$ cat config.mk
export PLATFORM = asap7
export DESIGN_NAME = bcd_updown_counter_multi_flat
export DESIGN_NICKNAME = d
export VERILOG_FILES = /design/src/rtl/bcd_updown_counter_multi_if.sv /design/src/rtl/bcd_updown_counter_multi.sv /design/src/flat_wrapper.sv
export SDC_FILE = /design/constraint.sdc
export NUM_CORES = 1
export LEC_CHECK = 0
export ABC_CLOCK_PERIOD_IN_PS = 220
export BUFFER_PORTS_ARGS = -buffer_cell BUFx2_ASAP7_75t_R
export CAP_MARGIN = 30
export CORE_MARGIN = 0.75
export CORE_UTILIZATION = 42
export CORNER = BC
export CTS_BUF_LIST = BUFx16f_ASAP7_75t_R
export DETAILED_ROUTE_END_ITERATION = 8
export PLACE_DENSITY_LB_ADDON = 0.1
export SYNTH_ARGS = -nofsm -noshare
export SYNTH_HDL_FRONTEND = slang
export SYNTH_SLANG_ARGS = --single-unit
$ cat constraint.sdc
# times in ps, capacitances in fF
create_clock -name clk -period 220 [get_ports clk]
set_clock_uncertainty 5 [all_clocks]
set_input_delay 33 -clock clk [delete_from_list [all_inputs] [get_ports clk]]
set_output_delay 33 -clock clk [all_outputs]
set_load 0.5 [all_outputs]
$ cat src/rtl/bcd_updown_counter_multi_if.sv
// Bus bundle for bcd_updown_counter_multi.
//   master : drives load, counter_on, count_up and data_in; observes count, tc, at_max and at_zero
//   slave  : the counter core
// Digit i occupies [i*DW +: DW] of data_in and count, and digit 0 is the least significant digit.
interface bcd_updown_counter_multi_if #(
    parameter int unsigned DIGITS = 2,
    parameter int unsigned RADIX  = 10
);
    localparam int unsigned DW = $clog2(RADIX);
    localparam int unsigned CW = DIGITS * DW;

    logic          load;
    logic          counter_on;
    logic          count_up;
    logic [CW-1:0] data_in;
    logic [CW-1:0] count;
    logic          tc;
    logic          at_max;
    logic          at_zero;

    modport master (
        output load, counter_on, count_up, data_in,
        input  count, tc, at_max, at_zero
    );

    modport slave (
        input  load, counter_on, count_up, data_in,
        output count, tc, at_max, at_zero
    );
endinterface

$ cat src/rtl/bcd_updown_counter_multi.sv
// Multi-digit up/down counter. Every digit has the same radix (default BCD).
// The counter has a synchronous load that clamps out-of-range digits to RADIX-1.
// A carry or borrow ripples through all digits within one clock.
// tc is a registered flag that marks a whole-counter wrap.
// Ports:
//   clk   : rising-edge clock
//   reset : asynchronous, active-high; clears count and tc
//   bus   : slave modport of bcd_updown_counter_multi_if
//           (load, counter_on, count_up, data_in -> count, tc, at_max, at_zero)
// Configuration macro:
//   COUNTER_SAT_EN : when defined, the counter saturates at all-max and at all-zero instead of
//                    wrapping, and tc flags each count attempt that was blocked.
module bcd_updown_counter_multi #(
    parameter int unsigned DIGITS = 2,
    parameter int unsigned RADIX  = 10
) (
    input  logic                             clk,
    input  logic                             reset,
    bcd_updown_counter_multi_if.slave        bus
);
    localparam int unsigned   DW   = $clog2(RADIX);
    localparam int unsigned   CW   = DIGITS * DW;
    localparam logic [DW-1:0] DMAX = DW'(RADIX - 1);

    logic [CW-1:0] count_q;
    logic [CW-1:0] count_d;
    logic          tc_q;
    logic          tc_d;
    logic [CW-1:0] load_val;
    logic [CW-1:0] step_val;
    logic          wrap;
    logic          all_max;
    logic          all_zero;
    logic [DW-1:0] ld_digit;
    logic [DW-1:0] cnt_digit;

    // Clamp each incoming digit to the legal range [0, RADIX-1].
    always_comb begin
        load_val = '0;
        ld_digit = '0;
        for (int unsigned i = 0; i < DIGITS; i++) begin
            ld_digit = bus.data_in[i*DW +: DW];
            load_val[i*DW +: DW] = ({1'b0, ld_digit} >= (DW+1)'(RADIX)) ? DMAX : ld_digit;
        end
    end

    // Single-cycle ripple. wrap stays set only if every digit wrapped.
    always_comb begin
        step_val  = count_q;
        wrap      = 1'b1;
        cnt_digit = '0;
        for (int unsigned i = 0; i < DIGITS; i++) begin
            if (wrap) begin
                cnt_digit = count_q[i*DW +: DW];
                if (bus.count_up) begin
                    if (cnt_digit == DMAX) begin
                        step_val[i*DW +: DW] = '0;
                    end else begin
                        step_val[i*DW +: DW] = cnt_digit + DW'(1);
                        wrap = 1'b0;
                    end
                end else begin
                    if (cnt_digit == '0) begin
                        step_val[i*DW +: DW] = DMAX;
                    end else begin
                        step_val[i*DW +: DW] = cnt_digit - DW'(1);
                        wrap = 1'b0;
                    end
                end
            end
        end
    end

    // Priority: load > count > hold. tc is high only after a wrap, or after a blocked count in saturating mode.
    always_comb begin
        count_d = count_q;
        tc_d    = 1'b0;
        if (bus.load) begin
            count_d = load_val;
        end else if (bus.counter_on) begin
            tc_d = wrap;
`ifdef COUNTER_SAT_EN
            if (!wrap) begin
                count_d = step_val;
            end
`else
            count_d = step_val;
`endif
        end
    end

    always_ff @(posedge clk or posedge reset) begin
        if (reset) begin
            count_q <= '0;
            tc_q    <= 1'b0;
        end else begin
            count_q <= count_d;
            tc_q    <= tc_d;
        end
    end

    // Combinational all-max and all-zero detection on the stored value.
    always_comb begin
        all_max  = 1'b1;
        all_zero = 1'b1;
        for (int unsigned i = 0; i < DIGITS; i++) begin
            if (count_q[i*DW +: DW] != DMAX) all_max  = 1'b0;
            if (count_q[i*DW +: DW] != '0)   all_zero = 1'b0;
        end
    end

    assign bus.count   = count_q;
    assign bus.tc      = tc_q;
    assign bus.at_max  = all_max;
    assign bus.at_zero = all_zero;

endmodule

$ cat src/flat_wrapper.sv
// flat-port wrapper written by rule: the top's interface ports become plain ports
module bcd_updown_counter_multi_flat 
#(
    parameter int unsigned DIGITS = 2,
    parameter int unsigned RADIX  = 10
)
  (clk, reset, bus_load, bus_counter_on, bus_count_up, bus_data_in, bus_count, bus_tc, bus_at_max, bus_at_zero);
  bcd_updown_counter_multi_if #(.DIGITS(DIGITS), .RADIX(RADIX)) bus_i ();
  input  logic clk;
  input  logic reset;
  input wire logic [$bits(bus_i.load)-1:0] bus_load;
  input wire logic [$bits(bus_i.counter_on)-1:0] bus_counter_on;
  input wire logic [$bits(bus_i.count_up)-1:0] bus_count_up;
  input wire logic [$bits(bus_i.data_in)-1:0] bus_data_in;
  output wire logic [$bits(bus_i.count)-1:0] bus_count;
  output wire logic [$bits(bus_i.tc)-1:0] bus_tc;
  output wire logic [$bits(bus_i.at_max)-1:0] bus_at_max;
  output wire logic [$bits(bus_i.at_zero)-1:0] bus_at_zero;
  assign bus_i.load = bus_load;
  assign bus_i.counter_on = bus_counter_on;
  assign bus_i.count_up = bus_count_up;
  assign bus_i.data_in = bus_data_in;
  assign bus_count = bus_i.count;
  assign bus_tc = bus_i.tc;
  assign bus_at_max = bus_i.at_max;
  assign bus_at_zero = bus_i.at_zero;
  bcd_updown_counter_multi #(.DIGITS(DIGITS), .RADIX(RADIX)) u_core (.clk(clk), .reset(reset), .bus(bus_i));
endmodule
==> results by group, run 1 <==
Status
  – Status: complete, no violations

CTS
  – Setup bufs post-CTS: 0
  – Root Buffer: BUFx16f
  – Clock buffer depth: 2
  – Hold buffer count at cts: 0
  – Total CTS buffers: 3
  – CTS tree: built
  – Clk Latency, worst-skew pair: approximately 27 ps
  – CTS H-tree lvls: 1
  – CTS sink cnt: 9
  – Clk pin slew, worst setup/hold paths: approximately 6.3 ps
  – Post-CTS resize count: 0

Power and ir drop
  – Leak: 9.78 nW
  – Clock power frac: 0.457
  – Comb pwr share: 0.326
  – Int Pwr: roughly 0.00025 W
  – Maximum VDD drop: 0.0141 V
  – Pwr dens: between 20000 and 25000 nW/um^2
  – Reg power frac: 0.217
  – Sw Pwr: approximately 0.00010 W
  – Switching share of total power: 0.290

Placed design
  – Gpl congestion: between 0.4 and 0.5
  – Hpwl dp: around 200 um
  – Port Buffers: 23
  – Placed cells: about 170

Global route
  – GR Overflow Total: 0
  – First-pass GRT wire length: between 400 and 500 um
  – Tot GR Track Use: 0.0687
  – Largest net degree at the start of global routing: 16
  – Number of global-route vias before repair: ~1.1k

STA
  – Tmin final: 206 ps
  – Period utilization: 0.936
  – Setup TNS: 0 ps
  – Final setup viols: 0
  – Max-slew violations: 0
  – Fmax: slightly below 5 GHz
  – RSZ-0062 raised after global routing: no
  – Worst Max-Slew Pin Slew: 61.5 ps
  – Final Hold Viols: 0
  – Max_slew headroom: 0.808

Synthesis
  – Cell taking the most area after synthesis: DFFASRHQNx1
  – Yosys reg bits: 9
  – Async S/R FF share, synth: 1.00
  – Yosys cell types: 33
  – Synthesized cell area: 13.4 um^2
  – Main synth FF type: DFFASRHQNx1
  – Synth area leaders: DFFASRHQNx1 25%, BUFx6f 5.4%, OA21x2 5.3%
  – Post-synth top area share: 0.255
  – Syn Area/Cell: between 0.1 and 0.15 um^2
  – Warnings from Yosys: 1
  – Mapped Cells: 108
  – Sequential area share after synthesis: 0.255

Setup path
  – Delay-heaviest family, CP: flip-flops
  – Crit path cell chain: INVx2 -> AND4x2 -> AND3x1 -> BUFx2
  – Critical Path RT: between 150 and 200 ps
  – Startpoint Class: register
  – R2r setup slk: between 40 and 50 ps
  – CP max stage cell: DFFASRHQNx1
  – CP Capture Type: output port
  – Crit path kind: reg2out
  – CP arrival: 168 ps
  – Bufs and invs on worst path: 2
  – Crit Path Max Fanout: 6
  – Slowest Stage Delay on Critical Path: between 50 and 60 ps

Floorplanning
  – # IOs: 24
  – Initial core utilization: 0.442
  – Core area: roughly 30 um^2
  – Die Wd: about 7 um
  – Rows: 20
  – Die ar.: ~51 um^2
  – Die height: between 7 and 8 um

Final layout
  – Share of cells above drive strength 1: 0.496
  – Antenna diode count: 0
  – Fillers: between 150 and 200
  – Commonest non-fill, non-tap cell in the layout: BUFx2
  – Footprint of the multi-input gates: about 8.0 um^2
  – Layout Nets: approximately 150
  – Reg area: 3.41 um^2
  – Layout area overhead: 24.8%
  – Commonest cells after routing, fill and taps aside: 23 x BUFx2, 9 x DFFASRHQNx1, 9 x TIEHIx1
  – Non-filler cells, final: between 150 and 200

Route
  – Detailed Routing Iterations Pass 1: 2
  – Via count: about 1.1k
  – DRC: 0
  – Routed WL: ~260 um
  – 1st-iter DRT viols: 31
  – Via density: between 6 and 7
  – Detail Route Antenna Nets: 0
  – WL/cell: 1.46 um

Worst hold path
  – HP Class: in2async

Flow run
  – Maxcap violations: 0
==> final cells by class <==
class	count	share of cell area
Multi-Input combinational cell	75	0.480
Sequential cell	9	0.204
Timing Repair Buffer	25	0.111
Tap cell	40	0.0697
Clock buffer	3	0.0575
Inverter	15	0.0523
Tie cell	9	0.0235
Clock inverter	1	0.00262
==> path summary, 6_finish.rpt <==
path | start | end | cells after the start
setup / recovery | u_core.bus.count[7]$_DFFE_PP0P_ | bus_at_max | 4
hold / removal | reset | u_core.bus.tc$_DFF_PP0_ | 2
setup reg to reg | u_core.bus.count[1]$_DFFE_PP0P_ | u_core.bus.count[5]$_DFFE_PP0P_ | 4
hold reg to reg | u_core.bus.count[4]$_DFFE_PP0P_ | u_core.bus.count[4]$_DFFE_PP0P_ | 3
max in group asynchronous | reset | u_core.bus.count[7]$_DFFE_PP0P_ | 2
min in group clk | bus_data_in[5] | u_core.bus.count[5]$_DFFE_PP0P_ | 2
==> power groups by stage <==
stage | combinational, W | clock (W) | sequential [W]
after floorplan | 0.000108 | 0 | 0.0000664
after global placement | 0.000112 | 0 | 0.0000754
after detailed placement | 0.000113 | 0 | 0.0000747
after CTS | 0.000113 | 0.000159 | 0.0000747
after global routing | 0.000119 | 0.000162 | 0.0000759
final | 0.000113 | 0.000158 | 0.0000748
==> registers in the layout, indices dropped and copies added, names as in the netlist <==
register          cells
u_core.bus.tc         1
u_core.bus.count      8
==> worst register-to-register path: cells and delay by family (launching register included) <==
family | cells | stage delay (ps)
AOI/OAI and AO/OA | 2 | 58
and+or+nand+nor | 2 | 50
DFF | 1 | 59
==> cells in the mapped netlist (2+ instances only) <==
master	count
OR2x2	4
BUFx4f	2
DFFASRHQNx1	9
AND3x1	4
AOI21x1	2
OA211x2	6
NOR2x1	6
NAND2x1	2
AND4x1	5
OA21x2	7
INVx1	7
OR3x1	4
AND2x2	3
OR4x2	3
INVx2	6
OR4x1	2
BUFx6f	5
XNOR2x2	4
AO21x1	8
AO32x1	5
AND4x2	2
==> per-layer routing <==
| layer | share of wire | global-route usage | vias up | routed length [um] |
|---|---|---|---|---|
| M1 | - | - | 430 | - |
| M2 | 0.44 | 0.168 | 587 | 113 |
| M3 | 0.44 | 0.118 | 58 | 114 |
| M4 | 0.066 | 0.0183 | 19 | 17 |
| M5 | 0.050 | 0.0353 | 0 | 13 |
| M6 | 0 | 0 | 0 | 0 |
| M7 | 0 | 0 | - | 0 |
==> stage by stage <==
step	utilization	worst slack, ps	total power (W)	hold WS [ps]	area (um^2)
6_report	0.551	14.2	0.000345	10.9	16.7
5_1_grt	0.551	9.07	0.000357	12.1	16.7
4_1_cts	0.551	14.9	0.000346	11.4	16.7
3_5_place_dp	0.518	35.3	0.000187	38.9	15.7
3_3_place_gp	0.518	38.8	0.000188	38.6	15.7
2_1_floorplan	-	52.4	0.000174	25.1	13.7
==> logic make-up (layout without fill, tap and decap cells) <==
group	count (synthesis)	after routing	share of synthesized area
simple gates	38	38	0.277
compound gates	31	31	0.248
buf+inv	23	44	0.144
flops	9	9	0.255
xor+xnor	6	6	0.0729
other cells	1	9	0.00326
(Power assumes the default switching activity.)
==> inputs of run 2 (changes only) <==
--- a/config.mk
+++ b/config.mk
@@ -5,6 +5,7 @@
 export SDC_FILE = /design/constraint.sdc
 export NUM_CORES = 1
 export LEC_CHECK = 0
+export ABC_AREA = 1
 export ABC_CLOCK_PERIOD_IN_PS = 220
 export BUFFER_PORTS_ARGS = -buffer_cell BUFx2_ASAP7_75t_R
 export CAP_MARGIN = 30
==> results by group, run 2 <==
Route
  – DRC: 0
  – Routed WL: 291 um
  – DRT M2 WL: approximately 120 um
  – DR WL M4: 24 um
  – M3 WL: around 140 um
  – Detailed Routing Iterations Pass 1: 2
  – Via density: 5.92
  – WL/cell: about 1.4 um
  – Detail Route Antenna Nets: 0
  – Via count: approximately 1.2k
  – 1st-iter DRT viols: 22

Final layout
  – Antenna diode count: 0
  – Share of cells above drive strength 1: 0.275
  – Non-filler cells, final: 202
  – Max reg flops: 8
  – Commonest non-fill, non-tap cell in the layout: BUFx2
  – Layout area overhead: 24.7%
  – Layout Nets: 174
  – Commonest cells after routing, fill and taps aside: 23 x BUFx2, 19 x OAI21x1, 17 x INVx1

Status
  – Status: complete, no violations

Setup path
  – R2R cell count: 7
  – Crit Path Max Fanout: 6
  – CP max stage cell: DFFASRHQNx1
  – Crit path cell chain: NAND2x1 -> NOR2x1 -> AND3x1 -> BUFx2
  – Crit path from: u_core.bus.count[5]$_DFFE_PP0P_
  – CP arrival: 163 ps
  – Slowest Stage Delay on Critical Path: roughly 61 ps
  – Critical Path RT: between 150 and 200 ps
  – Worst reg2reg path startpoint: u_core.bus.count[0]$_DFFE_PP0P_
  – Crit path kind: reg2out
  – R2r setup slk: between 40 and 50 ps
  – CP Capture Type: output port
  – Startpoint Class: register

Placed design
  – Port Buffers: 23
  – Hpwl dp: between 200 and 250 um
  – Placed cells: between 150 and 200
  – Gpl congestion: approximately 0.49

Global route
  – GR Overflow Total: 0
  – First-pass GRT wire length: around 500 um
  – Number of global-route vias before repair: between 1k and 1.5k
  – Largest net degree at the start of global routing: 15
  – Tot GR Track Use: 0.0705

Synthesis
  – Warnings from Yosys: 1
  – Synthesized cell area: between 10 and 15 um^2
  – Mapped Cells: between 100 and 150
  – Async S/R FF share, synth: 1.00
  – Synth area leaders: DFFASRHQNx1 23%, OAI21x1 15%, AOI21x1 12%
  – Cell taking the most area after synthesis: DFFASRHQNx1
  – XOR/XNOR share of the synthesized area: 0.0215
  – Syn Area/Cell: 0.114 um^2
  – Top-count cell post-synth: OAI21x1
  – Sequential area share after synthesis: 0.228
  – Main synth FF type: DFFASRHQNx1
  – Adder-cell share of the synthesized area: 0
  – Compound-Gate Fraction of Synth Area: 0.343
  – Largest family of logic cells by synthesized area: compound AO/OA/AOI/OAI gates
  – Simple-Gate Fraction of Synth Area: 0.284
  – Yosys cell types: 24
  – Yosys reg bits: 9
  – Post-synth top area share: 0.228
  – Synth top cells by count: 19 x OAI21x1, 16 x AOI21x1, 16 x INVx1, 16 x NOR2x1, 11 x NAND2x1

STA
  – Tmin final: 201 ps
  – Hold slack: 12.0 ps
  – Final Hold Viols: 0
  – Setup TNS: 0 ps
  – Final setup viols: 0
  – Max-slew violations: 0
  – Max_slew headroom: 0.816
  – Worst Max-Slew Pin Slew: 58.9 ps
  – Period utilization: 0.915
  – RSZ-0062 raised after global routing: no
  – Fmax: approximately 5.0 GHz

Power and ir drop
  – Pwr dens: ~21000 nW/um^2
  – Leak: between 9 and 10 nW
  – Maximum VDD drop: 0.00512 V

Floorplanning
  – Initial core utilization: 0.444
  – Die ar.: 55.7 um^2
  – Core area: 33.7 um^2
  – # IOs: 24
  – Die Wd: approximately 7.5 um
  – Rows: 21
  – Die height: roughly 7.5 um

CTS
  – Clk Latency, worst-skew pair: between 20 and 30 ps
  – Post-CTS resize count: 0
  – Clock buffer depth: 2
  – Setup bufs post-CTS: 0
  – Root Buffer: BUFx16f
  – Hold buffer count at cts: 0
  – CTS sink cnt: 9
  – Total CTS buffers: 3
  – CTS H-tree lvls: 1
  – Clk pin slew, worst setup/hold paths: slightly below 6 ps
  – CTS tree: built

Worst hold path
  – HP Class: in2async

Flow run
  – Maxcap violations: 0
[run 2: area by class of cell]
| type | instances | area (um^2) |
|---|---|---|
| well taps | 42 | 1.22 |
| flip-flops and latches | 9 | 3.41 |
| repair buffers | 23 | 1.68 |
| fillers | 221 | 15.0 |
| tie cells | 9 | 0.394 |
| multi-input cells | 91 | 9.70 |
| clock buffers | 3 | 0.962 |
| clock inverters | 1 | 0.0437 |
| inverters | 24 | 1.22 |
[run 2: logic make-up after synthesis]
| group | after synthesis |
|---|---|
| AND/OR/NAND/NOR | 43 |
| buffers and inverters | 30 |
| flip-flops | 9 |
| AO/OA/AOI/OAI | 46 |
| XOR/XNOR | 2 |
| other | 1 |
[run 2: final timing paths]
kind / to
worst min register to register: u_core.bus.count[4]$_DFFE_PP0P_
min in group clk: u_core.bus.count[0]$_DFFE_PP0P_
worst min-delay path: u_core.bus.count[1]$_DFFE_PP0P_
worst max register to register: u_core.bus.count[4]$_DFFE_PP0P_
max in group asynchronous: u_core.bus.count[0]$_DFFE_PP0P_
worst max-delay path: bus_at_zero
[run 2: power breakdown]
part,leakage (nW),switching (W),internal (W)
Combinational,7.30,0.0000903,0.0000597
Sequential,1.03,0.0000264,0.0000629
Clock,0.995,0.0000320,0.000125
[run 2: metrics by stage]
step                instance area [um^2]  utilization  total power (W)  setup WS (ps)
floorplan                           15.3            -         0.000219           53.5
global placement                    17.6        0.523         0.000238           48.8
detailed placement                  17.6        0.523         0.000239           45.7
CTS                                 18.6        0.553         0.000398           20.3
global route                        18.6        0.553         0.000410           13.6
finish                              18.6        0.553         0.000396           18.7
[run 2: worst max-delay path: cells and delay by family, from the launching register on]
kind / cells / cell delay (ps)
buffers and inverters: 1 / 13
DFF: 1 / 61
and+or+nand+nor: 3 / 61
[run 2: layer usage]
metal	track usage	up-vias	share of wire
M7	0	-	0
M6	0	0	0
M5	0.0241	0	0.027
M4	0.0236	13	0.082
M3	0.134	68	0.46
M2	0.163	645	0.42
M1	-	470	-
==> inputs of run 3 (changes only) <==
==> constraint.sdc (replaced) <==
# times in ps, capacitances in fF
create_clock -name clk -period 220 [get_ports clk]
set_clock_uncertainty 5 [all_clocks]
set_input_delay 33 -clock clk [delete_from_list [all_inputs] [get_ports clk]]
set_output_delay 33 -clock clk [all_outputs]
set_load 5 [all_outputs]
==> results by group, run 3 (synthesis results as in run 2) <==
Status
  – Status: complete, no violations

Power and ir drop
  – Reg power frac: 0.212
  – Final Power: 0.000414 W
  – Sw Pwr: ~0.00017 W
  – Int Pwr: about 0.00025 W
  – Comb pwr share: 0.404
  – Leak: about 9.3 nW
  – Pwr dens: approximately 22000 nW/um^2
  – Maximum VDD drop: 0.00573 V
  – Switching share of total power: 0.402
  – Clock power frac: 0.384

Floorplanning
  – Die ar.: ~56 um^2
  – Die Wd: around 7.5 um
  – # IOs: 24
  – Core area: 33.7 um^2
  – Initial core utilization: 0.444
  – Die height: about 7.5 um
  – Rows: 21

Global route
  – GR Overflow Total: 0
  – First-pass GRT wire length: 486 um
  – Largest net degree at the start of global routing: 15
  – Number of global-route vias before repair: 1137
  – Tot GR Track Use: 0.0682

Final layout
  – Layout area overhead: 24.7%
  – Max reg flops: 8
  – Share of cells above drive strength 1: 0.275
  – Non-filler cells, final: ~200
  – Antenna diode count: 0
  – Commonest cells after routing, fill and taps aside: 23 x BUFx2, 19 x OAI21x1, 17 x INVx1
  – Commonest non-fill, non-tap cell in the layout: BUFx2
  – Layout Nets: 174
  – Cell area after layout: roughly 19 um^2

CTS
  – Post-CTS resize count: 0
  – Setup bufs post-CTS: 0
  – Clock buffer depth: 2
  – Total CTS buffers: 3
  – CTS tree: built
  – Hold buffer count at cts: 0
  – Clk Latency, worst-skew pair: 27 ps
  – Root Buffer: BUFx16f
  – CTS sink cnt: 9
  – Clk pin slew, worst setup/hold paths: 6 ps
  – CTS H-tree lvls: 1

Route
  – 1st-iter DRT viols: 23
  – Routed WL: approximately 290 um
  – DRC: 0
  – Via count: between 1k and 1.5k
  – DRT M2 WL: ~120 um
  – DR WL M4: ~30 um
  – Via density: between 5 and 6
  – M3 WL: approximately 130 um
  – WL/cell: between 1 and 1.5 um
  – Top Layer Used: M5
  – Detail Route Antenna Nets: 0
  – Detailed Routing Iterations Pass 1: 2

STA
  – Max_slew headroom: 0.810
  – Final Hold Viols: 0
  – Tmin final: between 200 and 250 ps
  – Final setup viols: 0
  – Worst Max-Slew Pin Slew: ~61 ps
  – Setup TNS: 0 ps
  – Max-slew violations: 0
  – Period utilization: 0.941
  – RSZ-0062 raised after global routing: no
  – Final worst slack: about 13 ps
  – Fmax: 4.83 GHz

Flow run
  – Maxcap violations: 0

Placed design
  – Hpwl dp: between 200 and 250 um
  – Gpl congestion: around 0.49
  – Setup Slack @ Placement: roughly 44 ps
  – Port Buffers: 23
  – Placed instance area: between 15 and 20 um^2
  – Placed cells: 198

Setup path
  – Crit path kind: reg2out
  – Critical Path RT: around 180 ps
  – CP Capture Type: output port
  – Startpoint Class: register
  – Crit Path Max Fanout: 6
  – CP arrival: around 170 ps

Worst hold path
  – HP Class: in2async
==> run 3: cell counts in the layout (fill, tap and decap cells not counted) <==
No cell type changed its count.
==> run 3: cell type report <==
cell class / instances / area (um^2)
Clock buffer: 3 / 0.962
Clock inverter: 1 / 0.0437
Fill cell: 184 / 15.0
Inverter: 24 / 1.22
Multi-Input combinational cell: 91 / 9.70
Sequential cell: 9 / 3.41
Tap cell: 42 / 1.22
Tie cell: 9 / 0.394
Timing Repair Buffer: 23 / 1.68
==> run 3: worst max-delay path: stages, from the launching register on <==
cell,delay [ps]
DFFASRHQNx1,60
NAND2x1,24
NOR2x1,20
AND3x1,17
BUFx2,19
==> run 3: stage by stage <==
stage / utilization / hold WS [ps]
finish: 0.553 / 13.8
global placement: 0.523 / 42.1
detailed placement: 0.523 / 41.8
floorplan: - / 25.1
CTS: 0.553 / 14.1
global route: 0.553 / 15.4
==> run 3: power groups by stage <==
| stage | clock network [W] | logic [W] | registers, W |
|---|---|---|---|
| finish | 0.000159 | 0.000168 | 0.0000879 |
| global route | 0.000164 | 0.000176 | 0.0000889 |
| CTS | 0.000160 | 0.000168 | 0.0000880 |
| detailed placement | 0 | 0.000168 | 0.0000884 |
| global placement | 0 | 0.000167 | 0.0000881 |
| floorplan | 0 | 0.000163 | 0.0000725 |
==> run 3: final timing paths <==
kind                                            startpoint                               to  slack, ps  cells after the start
setup / recovery           u_core.bus.count[5]$_DFFE_PP0P_                      bus_at_zero         13                      4
setup reg to reg           u_core.bus.count[0]$_DFFE_PP0P_  u_core.bus.count[4]$_DFFE_PP0P_         44                      7
hold / removal                                       reset  u_core.bus.count[4]$_DFFE_PP0P_         14                      2
hold reg to reg            u_core.bus.count[1]$_DFFE_PP0P_  u_core.bus.count[1]$_DFFE_PP0P_         62                      3
max in group asynchronous                            reset  u_core.bus.count[3]$_DFFE_PP0P_        185                      2
min in group clk                            bus_data_in[0]  u_core.bus.count[0]$_DFFE_PP0P_         17                      3
==> run 3: layer usage <==
layer  global-route usage  vias to the layer above
M1                      -                      470
M3                  0.121                       76
M5                 0.0218                        0
M7                      0                        -
M4                 0.0317                       11
M6                      0                        0
M2                  0.162                      615
